$ cat config.mk
export PLATFORM = asap7
export DESIGN_NAME = id_exe_skid_buffer_flat
export DESIGN_NICKNAME = d
export VERILOG_FILES = /design/src/rtl/id_exe_skid_buffer_pkg.sv /design/src/rtl/id_exe_skid_buffer_if.sv /design/src/rtl/id_exe_skid_buffer_pipe_skid_reg.sv /design/src/rtl/id_exe_skid_buffer.sv /design/src/flat_wrapper.sv
export SDC_FILE = /design/constraint.sdc
export NUM_CORES = 1
export LEC_CHECK = 0
export ABC_AREA = 1
export BUFFER_PORTS_ARGS = -buffer_cell BUFx2_ASAP7_75t_R
export CAP_MARGIN = 30
export CORE_ASPECT_RATIO = 1.2
export CORE_MARGIN = 3
export CORE_UTILIZATION = 59
export CORNER = BC
export DETAILED_ROUTE_END_ITERATION = 10
export PLACE_DENSITY = 0.82
export SLEW_MARGIN = 20
export SYNTH_ARGS = -nofsm -noshare
export SYNTH_HDL_FRONTEND = slang
export SYNTH_SLANG_ARGS = --single-unit
$ cat constraint.sdc
# times in ps, capacitances in fF
create_clock -name clock -period 220 [get_ports clock]
set_clock_uncertainty 10 [all_clocks]
set_input_delay 33 -clock clock [delete_from_list [all_inputs] [get_ports clock]]
set_output_delay 33 -clock clock [all_outputs]
set_load 2 [all_outputs]
$ cat src/rtl/id_exe_skid_buffer_pkg.sv
// Shared widths, payload layout and skid-state encoding for the ID->EXE elastic stage.
// The same state type is reused by the EXE->MEM and MEM->WB instances of pipe_skid_reg.
package id_exe_pkg;

    localparam int DATA_W  = 16;
    localparam int RADDR_W = 3;
    localparam int PC_W    = 6;
    localparam int LB_W    = 8;

    typedef struct packed {
        logic [PC_W-1:0]    bra_pc;
        logic [DATA_W-1:0]  reg1_val;
        logic [DATA_W-1:0]  reg2_val;
        logic [RADDR_W-1:0] rs;
        logic [RADDR_W-1:0] rt;
        logic [RADDR_W-1:0] rd;
        logic [LB_W-1:0]    lb_const;
        logic [DATA_W-1:0]  se_const;
    } id_exe_payload_t;

    localparam int PAYLOAD_W = $bits(id_exe_payload_t);

    typedef enum logic [1:0] {
        EMPTY = 2'd0,
        ONE   = 2'd1,
        FULL  = 2'd2
    } skid_state_e;

    function automatic logic [1:0] occ_of(skid_state_e s);
        case (s)
            ONE:     return 2'd1;
            FULL:    return 2'd2;
            default: return 2'd0;
        endcase
    endfunction

endpackage

$ cat src/rtl/id_exe_skid_buffer_if.sv
// Valid/ready handshake plus decoded-instruction payload between ID and EXE.
// slave = the buffer's view, master = the ID/EXE environment driving it.
interface id_exe_skid_buffer_if #(
    parameter int DATA_W  = 16,
    parameter int RADDR_W = 3,
    parameter int PC_W    = 6,
    parameter int LB_W    = 8
);
    logic               id_valid;
    logic               id_ready;
    logic [PC_W-1:0]    id_bra_pc;
    logic [DATA_W-1:0]  id_reg1_val;
    logic [DATA_W-1:0]  id_reg2_val;
    logic [RADDR_W-1:0] id_rs;
    logic [RADDR_W-1:0] id_rt;
    logic [RADDR_W-1:0] id_rd;
    logic [LB_W-1:0]    id_lb_const;
    logic [DATA_W-1:0]  id_se_const;

    logic               exe_valid;
    logic               exe_ready;
    logic [PC_W-1:0]    exe_bra_pc;
    logic [DATA_W-1:0]  exe_reg1_val;
    logic [DATA_W-1:0]  exe_reg2_val;
    logic [RADDR_W-1:0] exe_rs;
    logic [RADDR_W-1:0] exe_rt;
    logic [RADDR_W-1:0] exe_rd;
    logic [LB_W-1:0]    exe_lb_const;
    logic [DATA_W-1:0]  exe_se_const;

    modport slave (
        input  id_valid, id_bra_pc, id_reg1_val, id_reg2_val, id_rs, id_rt, id_rd,
               id_lb_const, id_se_const, exe_ready,
        output id_ready, exe_valid, exe_bra_pc, exe_reg1_val, exe_reg2_val, exe_rs,
               exe_rt, exe_rd, exe_lb_const, exe_se_const
    );

    modport master (
        output id_valid, id_bra_pc, id_reg1_val, id_reg2_val, id_rs, id_rt, id_rd,
               id_lb_const, id_se_const, exe_ready,
        input  id_ready, exe_valid, exe_bra_pc, exe_reg1_val, exe_reg2_val, exe_rs,
               exe_rt, exe_rd, exe_lb_const, exe_se_const
    );

endinterface

$ cat src/rtl/id_exe_skid_buffer_pipe_skid_reg.sv
// Generic 2-entry skid register: main entry feeds the output, skid entry absorbs one
// beat of back-pressure so in_ready_o depends on registered state only.
//
// state | meaning
// EMPTY | nothing held, output reads all zeros
// ONE   | main entry valid
// FULL  | main and skid entries valid, input stalled
module pipe_skid_reg
    import id_exe_pkg::*;
#(
    parameter int W = PAYLOAD_W
) (
    input  logic         clock,
    input  logic         reset,
    input  logic         flush_i,
    input  logic         in_valid_i,
    output logic         in_ready_o,
    input  logic [W-1:0] in_data_i,
    output logic         out_valid_o,
    input  logic         out_ready_i,
    output logic [W-1:0] out_data_o,
    output logic [1:0]   occupancy_o
);

    skid_state_e  state_q;
    logic [W-1:0] main_q;
    logic [W-1:0] skid_q;
    logic         accept;
    logic         drain;

    assign in_ready_o  = (state_q != FULL);
    assign out_valid_o = (state_q != EMPTY);
    assign out_data_o  = main_q;
    assign occupancy_o = occ_of(state_q);

    assign accept = in_valid_i & in_ready_o;
    assign drain  = out_valid_o & out_ready_i;

    // Main is zeroed whenever it empties so the consumer sees NOP fields on bubbles.
    always_ff @(posedge clock) begin
        if (reset || flush_i) begin
            state_q <= EMPTY;
            main_q  <= '0;
            skid_q  <= '0;
        end else begin
            case (state_q)
                EMPTY: begin
                    if (accept) begin
                        main_q  <= in_data_i;
                        state_q <= ONE;
                    end
                end
                ONE: begin
                    if (accept && drain) begin
                        main_q <= in_data_i;
                    end else if (accept) begin
                        skid_q  <= in_data_i;
                        state_q <= FULL;
                    end else if (drain) begin
                        main_q  <= '0;
                        state_q <= EMPTY;
                    end
                end
                FULL: begin
                    if (drain) begin
                        main_q  <= skid_q;
                        skid_q  <= '0;
                        state_q <= ONE;
                    end
                end
                default: begin
                    state_q <= EMPTY;
                    main_q  <= '0;
                    skid_q  <= '0;
                end
            endcase
        end
    end

endmodule

$ cat src/rtl/id_exe_skid_buffer.sv
// Elastic ID->EXE pipeline register: packs the decoded-instruction fields into one
// payload word and hands it to pipe_skid_reg, with flush squashing wrong-path work.
module id_exe_skid_buffer
    import id_exe_pkg::*;
#(
    parameter int DATA_W  = id_exe_pkg::DATA_W,
    parameter int RADDR_W = id_exe_pkg::RADDR_W,
    parameter int PC_W    = id_exe_pkg::PC_W,
    parameter int LB_W    = id_exe_pkg::LB_W
) (
    input  logic                 clock,
    input  logic                 reset,
    input  logic                 flush,
    id_exe_skid_buffer_if.slave  bus,
    output logic [1:0]           occupancy
);

    // Local layout follows the module parameters so non-default widths still pack exactly.
    typedef struct packed {
        logic [PC_W-1:0]    bra_pc;
        logic [DATA_W-1:0]  reg1_val;
        logic [DATA_W-1:0]  reg2_val;
        logic [RADDR_W-1:0] rs;
        logic [RADDR_W-1:0] rt;
        logic [RADDR_W-1:0] rd;
        logic [LB_W-1:0]    lb_const;
        logic [DATA_W-1:0]  se_const;
    } payload_t;

    localparam int PW = $bits(payload_t);

    payload_t in_pl;
    payload_t out_pl;

    assign in_pl.bra_pc   = bus.id_bra_pc;
    assign in_pl.reg1_val = bus.id_reg1_val;
    assign in_pl.reg2_val = bus.id_reg2_val;
    assign in_pl.rs       = bus.id_rs;
    assign in_pl.rt       = bus.id_rt;
    assign in_pl.rd       = bus.id_rd;
    assign in_pl.lb_const = bus.id_lb_const;
    assign in_pl.se_const = bus.id_se_const;

    pipe_skid_reg #(
        .W (PW)
    ) u_skid (
        .clock       (clock),
        .reset       (reset),
        .flush_i     (flush),
        .in_valid_i  (bus.id_valid),
        .in_ready_o  (bus.id_ready),
        .in_data_i   (in_pl),
        .out_valid_o (bus.exe_valid),
        .out_ready_i (bus.exe_ready),
        .out_data_o  (out_pl),
        .occupancy_o (occupancy)
    );

    assign bus.exe_bra_pc   = out_pl.bra_pc;
    assign bus.exe_reg1_val = out_pl.reg1_val;
    assign bus.exe_reg2_val = out_pl.reg2_val;
    assign bus.exe_rs       = out_pl.rs;
    assign bus.exe_rt       = out_pl.rt;
    assign bus.exe_rd       = out_pl.rd;
    assign bus.exe_lb_const = out_pl.lb_const;
    assign bus.exe_se_const = out_pl.se_const;

endmodule

$ cat src/flat_wrapper.sv
// flat-port wrapper written by rule: the top's interface ports become plain ports
module id_exe_skid_buffer_flat import id_exe_pkg::*;
#(
    parameter int DATA_W  = id_exe_pkg::DATA_W,
    parameter int RADDR_W = id_exe_pkg::RADDR_W,
    parameter int PC_W    = id_exe_pkg::PC_W,
    parameter int LB_W    = id_exe_pkg::LB_W
)
  (clock, reset, flush, occupancy, bus_id_valid, bus_id_bra_pc, bus_id_reg1_val, bus_id_reg2_val, bus_id_rs, bus_id_rt, bus_id_rd, bus_id_lb_const, bus_id_se_const, bus_exe_ready, bus_id_ready, bus_exe_valid, bus_exe_bra_pc, bus_exe_reg1_val, bus_exe_reg2_val, bus_exe_rs, bus_exe_rt, bus_exe_rd, bus_exe_lb_const, bus_exe_se_const);
  id_exe_skid_buffer_if #(.DATA_W(DATA_W), .RADDR_W(RADDR_W), .PC_W(PC_W), .LB_W(LB_W)) bus_i ();
  input  logic clock;
  input  logic reset;
  input  logic flush;
  output logic [1:0] occupancy;
  input wire logic [$bits(bus_i.id_valid)-1:0] bus_id_valid;
  input wire logic [$bits(bus_i.id_bra_pc)-1:0] bus_id_bra_pc;
  input wire logic [$bits(bus_i.id_reg1_val)-1:0] bus_id_reg1_val;
  input wire logic [$bits(bus_i.id_reg2_val)-1:0] bus_id_reg2_val;
  input wire logic [$bits(bus_i.id_rs)-1:0] bus_id_rs;
  input wire logic [$bits(bus_i.id_rt)-1:0] bus_id_rt;
  input wire logic [$bits(bus_i.id_rd)-1:0] bus_id_rd;
  input wire logic [$bits(bus_i.id_lb_const)-1:0] bus_id_lb_const;
  input wire logic [$bits(bus_i.id_se_const)-1:0] bus_id_se_const;
  input wire logic [$bits(bus_i.exe_ready)-1:0] bus_exe_ready;
  output wire logic [$bits(bus_i.id_ready)-1:0] bus_id_ready;
  output wire logic [$bits(bus_i.exe_valid)-1:0] bus_exe_valid;
  output wire logic [$bits(bus_i.exe_bra_pc)-1:0] bus_exe_bra_pc;
  output wire logic [$bits(bus_i.exe_reg1_val)-1:0] bus_exe_reg1_val;
  output wire logic [$bits(bus_i.exe_reg2_val)-1:0] bus_exe_reg2_val;
  output wire logic [$bits(bus_i.exe_rs)-1:0] bus_exe_rs;
  output wire logic [$bits(bus_i.exe_rt)-1:0] bus_exe_rt;
  output wire logic [$bits(bus_i.exe_rd)-1:0] bus_exe_rd;
  output wire logic [$bits(bus_i.exe_lb_const)-1:0] bus_exe_lb_const;
  output wire logic [$bits(bus_i.exe_se_const)-1:0] bus_exe_se_const;
  assign bus_i.id_valid = bus_id_valid;
  assign bus_i.id_bra_pc = bus_id_bra_pc;
  assign bus_i.id_reg1_val = bus_id_reg1_val;
  assign bus_i.id_reg2_val = bus_id_reg2_val;
  assign bus_i.id_rs = bus_id_rs;
  assign bus_i.id_rt = bus_id_rt;
  assign bus_i.id_rd = bus_id_rd;
  assign bus_i.id_lb_const = bus_id_lb_const;
  assign bus_i.id_se_const = bus_id_se_const;
  assign bus_i.exe_ready = bus_exe_ready;
  assign bus_id_ready = bus_i.id_ready;
  assign bus_exe_valid = bus_i.exe_valid;
  assign bus_exe_bra_pc = bus_i.exe_bra_pc;
  assign bus_exe_reg1_val = bus_i.exe_reg1_val;
  assign bus_exe_reg2_val = bus_i.exe_reg2_val;
  assign bus_exe_rs = bus_i.exe_rs;
  assign bus_exe_rt = bus_i.exe_rt;
  assign bus_exe_rd = bus_i.exe_rd;
  assign bus_exe_lb_const = bus_i.exe_lb_const;
  assign bus_exe_se_const = bus_i.exe_se_const;
  id_exe_skid_buffer #(.DATA_W(DATA_W), .RADDR_W(RADDR_W), .PC_W(PC_W), .LB_W(LB_W)) u_core (.clock(clock), .reset(reset), .flush(flush), .bus(bus_i), .occupancy(occupancy));
endmodule
## Yosys cells after proc, flatten, opt, wreduce, memory -nomap -nowiden

Index checks and enable logic that the tools add are counted.

| storage, ports and cells | value |
|---|---|
| bits of input ports | 76 |
| bits in latches | 0 |
| logic and storage cells | 38 |
| bits in read-only memories | 0 |
| output and inout bits | 75 |
| register bits | 144 |
| memory bits (writable) | 0 |
| memories | 0 |

| cells by class | value |
|---|---|
| order comparisons | 0 |
| add/sub/neg operators | 0 |
| divide/modulo/power cells | 0 |
| shift-type cells | 0 |
| mux-type cells | 15 |
| bitwise operators | 3 |
| multipliers | 0 |
| reduce and logical (&&, ||, !) cells | 7 |
| eq/ne operators | 10 |

Operators with widths:

| cell | count |
|---|---|
| 71-bit two-way mux | 6 |
| 71-bit case mux with 3 select lines | 2 |
| 4-bit AND reduction | 3 |
| 2-bit two-way mux | 5 |
| 2-bit != test, second input constant | 5 |
| 3-bit != test, second input constant | 3 |
| 2-bit case mux with 3 select lines | 1 |
| 2-bit case mux with 2 select lines | 1 |
| 1-bit bitwise AND | 2 |
| 2-bit by 1-bit equality test with 1-bit output, second input constant | 1 |
| 2-bit equality test, second input constant | 1 |
| 2-bit logical NOT | 1 |
| 2-bit nonzero test | 1 |
| 1-bit logical AND | 1 |
| 1-bit logical OR | 1 |
| 1-bit NOT | 1 |

## Logic depth before layout (Yosys ltp)

| logic depth | value |
|---|---|
| depth in word-level cells | 6 |
| gate-level depth with buffers | 9 |
| gate-level depth less buffers | 6 |

## Least setup slack after synthesis

OpenSTA, ideal clock, no wires.

| timing | value |
|---|---|
| path type | register to register |
| from | reg u_core.u_skid.state_q[1] |
| to | reg u_core.u_skid.main_q[18] (netlist: u_core.u_skid.out_data_o[18]) |
| required time | 194.7 ps |
| path buffers | 3 |
| arrival | 169.1 ps |
| clock period less this slack | 194.4 ps |
| library setup time | 15.3 ps |
| cell stages (with the launch flop) | 9 |
| setup slack | 25.6 ps |
| cell sequence | DFFHQNx1 > BUFx3 > AOI21x1 > NAND2x1 > BUFx4f > BUFx4f > NAND3x1 > NOR2x1 > NOR2x2 |

| between the ends | value |
|---|---|
| longest elaborated chain between the ends | 5 |
| elaborated cells between the ends (all ways) | 15 |
| those cells by class | eq/ne: 7; mux: 2; bitwise: 2; reduce/logical: 4 |

RTL lines:

| element | RTL line | source |
|---|---|---|
| from (decl) | id_exe_skid_buffer_pipe_skid_reg.sv:25 | `skid_state_e state_q;` |
| from (signal assigned) | id_exe_skid_buffer_pipe_skid_reg.sv:42 | `state_q <= EMPTY;` |
| from (signal assigned) | id_exe_skid_buffer_pipe_skid_reg.sv:50 | `state_q <= ONE;` |
| from (signal assigned) | id_exe_skid_buffer_pipe_skid_reg.sv:58 | `state_q <= FULL;` |
| 2-bit != test / 2-bit nonzero test (equally long branches) | id_exe_skid_buffer_pipe_skid_reg.sv:31, id_exe_skid_buffer_pipe_skid_reg.sv:32 |  |
| 1-bit bitwise AND, on equally long branches | id_exe_skid_buffer_pipe_skid_reg.sv:36, id_exe_skid_buffer_pipe_skid_reg.sv:37 |  |
| 1-bit logical AND | id_exe_skid_buffer_pipe_skid_reg.sv:54 | `if (accept && drain) begin` |
| 3-bit != test (no line) / 71-bit two-way mux (equally long branches) | -- |  |
| 4-bit AND reduction (no line) / 71-bit case mux with 3 select lines (equally long branches) | -- |  |
| to (signal assigned) | id_exe_skid_buffer_pipe_skid_reg.sv:49 | `main_q <= in_data_i;` |
| to (signal assigned) | id_exe_skid_buffer_pipe_skid_reg.sv:55 | `main_q <= in_data_i;` |
| to (signal assigned) | id_exe_skid_buffer_pipe_skid_reg.sv:66 | `main_q <= skid_q;` |
| to (decl) | id_exe_skid_buffer_pipe_skid_reg.sv:26 | `logic [W-1:0] main_q;` |

Several ways; a longest one is shown, not always the timed one.
A chain may end at the register's enable or synchronous reset.

## Worst setup path in the final report

| timing | value |
|---|---|
| from | reg u_core.u_skid.state_q[1] |
| to | reg u_core.u_skid.main_q[56] (netlist: u_core.u_skid.out_data_o[56]) |

Same word-level chain as after synthesis.

==> results.py <==
metrics = {
    "run_status": {
        "status": "finished with violations",
        "violations": "setup timing",
    },
    "worst_hold_path": {
        "whs_path_depth": 6,
        "hp-class": "in2reg",
        "min_to": "u_core.u_skid.out_data_o[25]",
        "min_from": "bus_id_rd[1]",
    },
    "cts": {
        "clock_sinks": 144,
        "cts_buffers": 17,
        "cts_buffer_depth": 2,
        "clkTransAtPathRegs_ps": 12,
        "cts_root_buf": "BUFx4",
        "htree_num_levels": 4,
        "tritoncts": "done",
        "insertion_delay_ps": 64,
    },
    "timing": {
        "setup_viol": 42,
        "hold_viol_final": 0,
        "fmax_mhz": 4290,
        "max-slew-margin-rel": 0.621,
        "hold_slack_ps": 0.425,
        "fin_crit_ps": 233,
        "tightest_slew_ps": 121,
        "drv_slew": 0,
        "finalCritPeriodShare": 1.06,
        "grt_setup_unrepaired": "true",
        "fin_ws_ps": -13.1,
    },
    "floorplanning": {
        "io_pins": 151,
        "die_w_um": 20.1,
        "dieArea_um2": 460,
        "rows": 61,
        "chipHeight_um": 22.9,
        "core_region_area_um2": 231,
        "start_util": 0.608,
    },
    "finish": {
        "fill_cells": 958,
        "syn2layout_area_growth_pct": 26.4,
        "antenna_cells": 0,
        "final_cells": 1558,
        "regArea_um2": 42.0,
        "multi_input_area_um2": 83.1,
        "drive_gt1_frac": 0.368,
        "fin_nets": 1501,
    },
    "detailed_routing": {
        "routedLengthm2_um": 1130,
        "drc": 0,
        "dr_wl_m4_um": 371,
        "dr_wl_m3_um": 1810,
        "dr.pass1.iters": 4,
        "totalWireLength_um": 3460,
        "via_per_inst": 6.84,
        "wl_per_cell_um": 2.22,
        "ant_nets": 0,
        "drt_iter0_drc": 193,
        "vias": 10700,
    },
    "pwr": {
        "power_per_cell_area_nw_per_um2": 15000,
        "ir_drop_uv": 7860,
        "power.leakage_nw": 110,
    },
    "setup_path": {
        "arrival_ps": 278,
        "path_class": "reg2reg",
        "cp-end-kind": "register",
        "rrSetupSlack_ps": -13,
        "crit_path_start_kind": "register",
        "r2r_end": "u_core.u_skid.out_data_o[56]",
        "cp.required_ps": 265,
        "r2r_cells": 8,
        "critPathMaxFanout": 31,
        "reg2reg_from": "u_core.u_skid.state_q[1]",
    },
    "global_routing": {
        "grt_max_degree": 37,
        "grt_pass1_wl_um": 5220,
        "first_global_vias": 9961,
        "gr-total-overflow": 0,
        "grt.total_usage": 0.0865,
    },
    "synth": {
        "yosysSeqAreaShare": 0.299,
        "synth_area_leaders": "DFFHQNx1 (30%), NAND3x1 (16%), AOI21x1 (12%)",
        "synth.distinct_cells": 20,
        "synthTopCellsByCount": "INVx1 (217), AOI21x1 (145), DFFHQNx1 (144), NAND3x1 (144), OAI21x1 (132)",
        "synth_ff_type": "DFFHQNx1",
        "synthesis.nets": 1196,
        "yosys.area.top_type": "DFFHQNx1",
        "ys_seq_elements": 144,
        "syn_area_um2": 141,
        "synth_most_common_cell": "INVx1",
        "postSynth.asyncResetShare": 0,
        "yosys_warnings": 1,
        "synth_area_per_cell_um2": 0.125,
        "synthDominantCellAreaShare": 0.299,
        "synth_cells": 1120,
    },
    "place": {
        "placed_cells": 1344,
        "routabilityCongestion": 0.534,
        "place_ws_ps": 13.2,
        "place.port_buffers": 150,
        "hpwl_um": 2190,
    },
    "run": {
        "drv_cap": 0,
    },
}
[power by group]
| part | internal, mW | leakage [nW] | switching [mW] |
|---|---|---|---|
| Clock | 0.501 | 4.10 | 0.416 |
| Sequential | 1.04 | 23.7 | 0.0185 |
| Combinational | 0.281 | 82.4 | 0.406 |
[per-stage QoR]
step	area, um2	power [mW]	setup TNS [ps]	utilization
2_1_floorplan	141	1.55	0	-
3_3_place_gp	154	1.66	0	0.665
3_5_place_dp	154	1.67	0	0.665
4_1_cts	172	2.64	-82.4	0.746
5_1_grt	178	2.73	-388	0.768
6_report	178	2.66	-207	0.768
[how the worst max path moves through the flow]
| stage | from | end | cells past startpoint |
|---|---|---|---|
| 6_report | u_core.u_skid.state_q[1] | u_core.u_skid.out_data_o[56] | 8 |
| 5_1_grt | u_core.u_skid.state_q[0] | u_core.u_skid.out_data_o[45] | 9 |
| 4_1_cts | u_core.u_skid.state_q[0] | u_core.u_skid.out_data_o[68] | 9 |
| 3_5_place_dp | u_core.u_skid.state_q[1] | u_core.u_skid.out_data_o[14] | 7 |
| 3_3_place_gp | u_core.u_skid.state_q[1] | u_core.u_skid.out_data_o[43] | 7 |
| 2_1_floorplan | u_core.u_skid.state_q[1] | u_core.u_skid.out_data_o[18] | 8 |
[routing by layer]
layer,vias to the layer above,part of all wire,GRT usage
M1,4140,-,-
M2,5794,0.33,0.175
M3,613,0.52,0.185
M4,107,0.11,0.0301
M5,0,0.042,0.0274
M6,0,0,0
M7,-,0,0
[cell families (layout without fill, tap and decap cells)]
logic type	Yosys count	count (layout)	synth area share
flip-flops	144	144	0.299
AO/OA/AOI/OAI	289	289	0.237
adder cells (fa/ha/maj)	1	1	0.000934
AND/OR/NAND/NOR	368	368	0.334
buffers and inverters	318	634	0.129
[registers in the layout (all words and copies together) (netlist names)]
name,count
u_core.u_skid.state_q,2
u_core.u_skid.skid_q,71
u_core.u_skid.out_data_o,71
[cell usage in the layout, fill, tap and decap left out, types with 7 or more instances in the layout]
| master | n |
|---|---|
| AND2x2 | 12 |
| AND3x1 | 59 |
| AO21x1 | 12 |
| AOI21x1 | 145 |
| BUFx10 | 16 |
| BUFx12f | 11 |
| BUFx2 | 301 |
| BUFx3 | 32 |
| BUFx6f | 36 |
| DFFHQNx1 | 142 |
| INVx1 | 216 |
| INVx3 | 7 |
| NAND3x1 | 126 |
| NAND3x2 | 18 |
| NOR2x1 | 74 |
| NOR2x2 | 74 |
| OAI21x1 | 132 |
[critical path, cell delays in order (launching register included)]
cell      delay, ps
DFFHQNx2         56
BUFx6f           21
INVx6             7
BUFx3            19
BUFx12f          19
NAND3x1          22
NAND3x2          20
NOR2x1           14
NOR2x2            8
[timing repair]
| item | CTS | global route |
|---|---|---|
| setup endpoints to repair | 4 | 76 |
| gates cloned | 5 | 1 |
| pin swaps | 2 | 16 |
| endpoints found under the hold margin | 144 | 5 |
| resized for setup | 24 | 56 |
| hold buffers | 146 | 5 |
| setup buffers | 16 | 14 |
[final cells by class]
cell class / instances / area share
sequential: 144 / 0.237
multi-input combinational: 658 / 0.468
tap: 122 / 0.0200
clock inverter: 9 / 0.00419
timing repair buffer: 385 / 0.195
inverter: 219 / 0.0546
clock buffer: 21 / 0.0215
No activity file was read; power rests on OpenSTA's default activity.
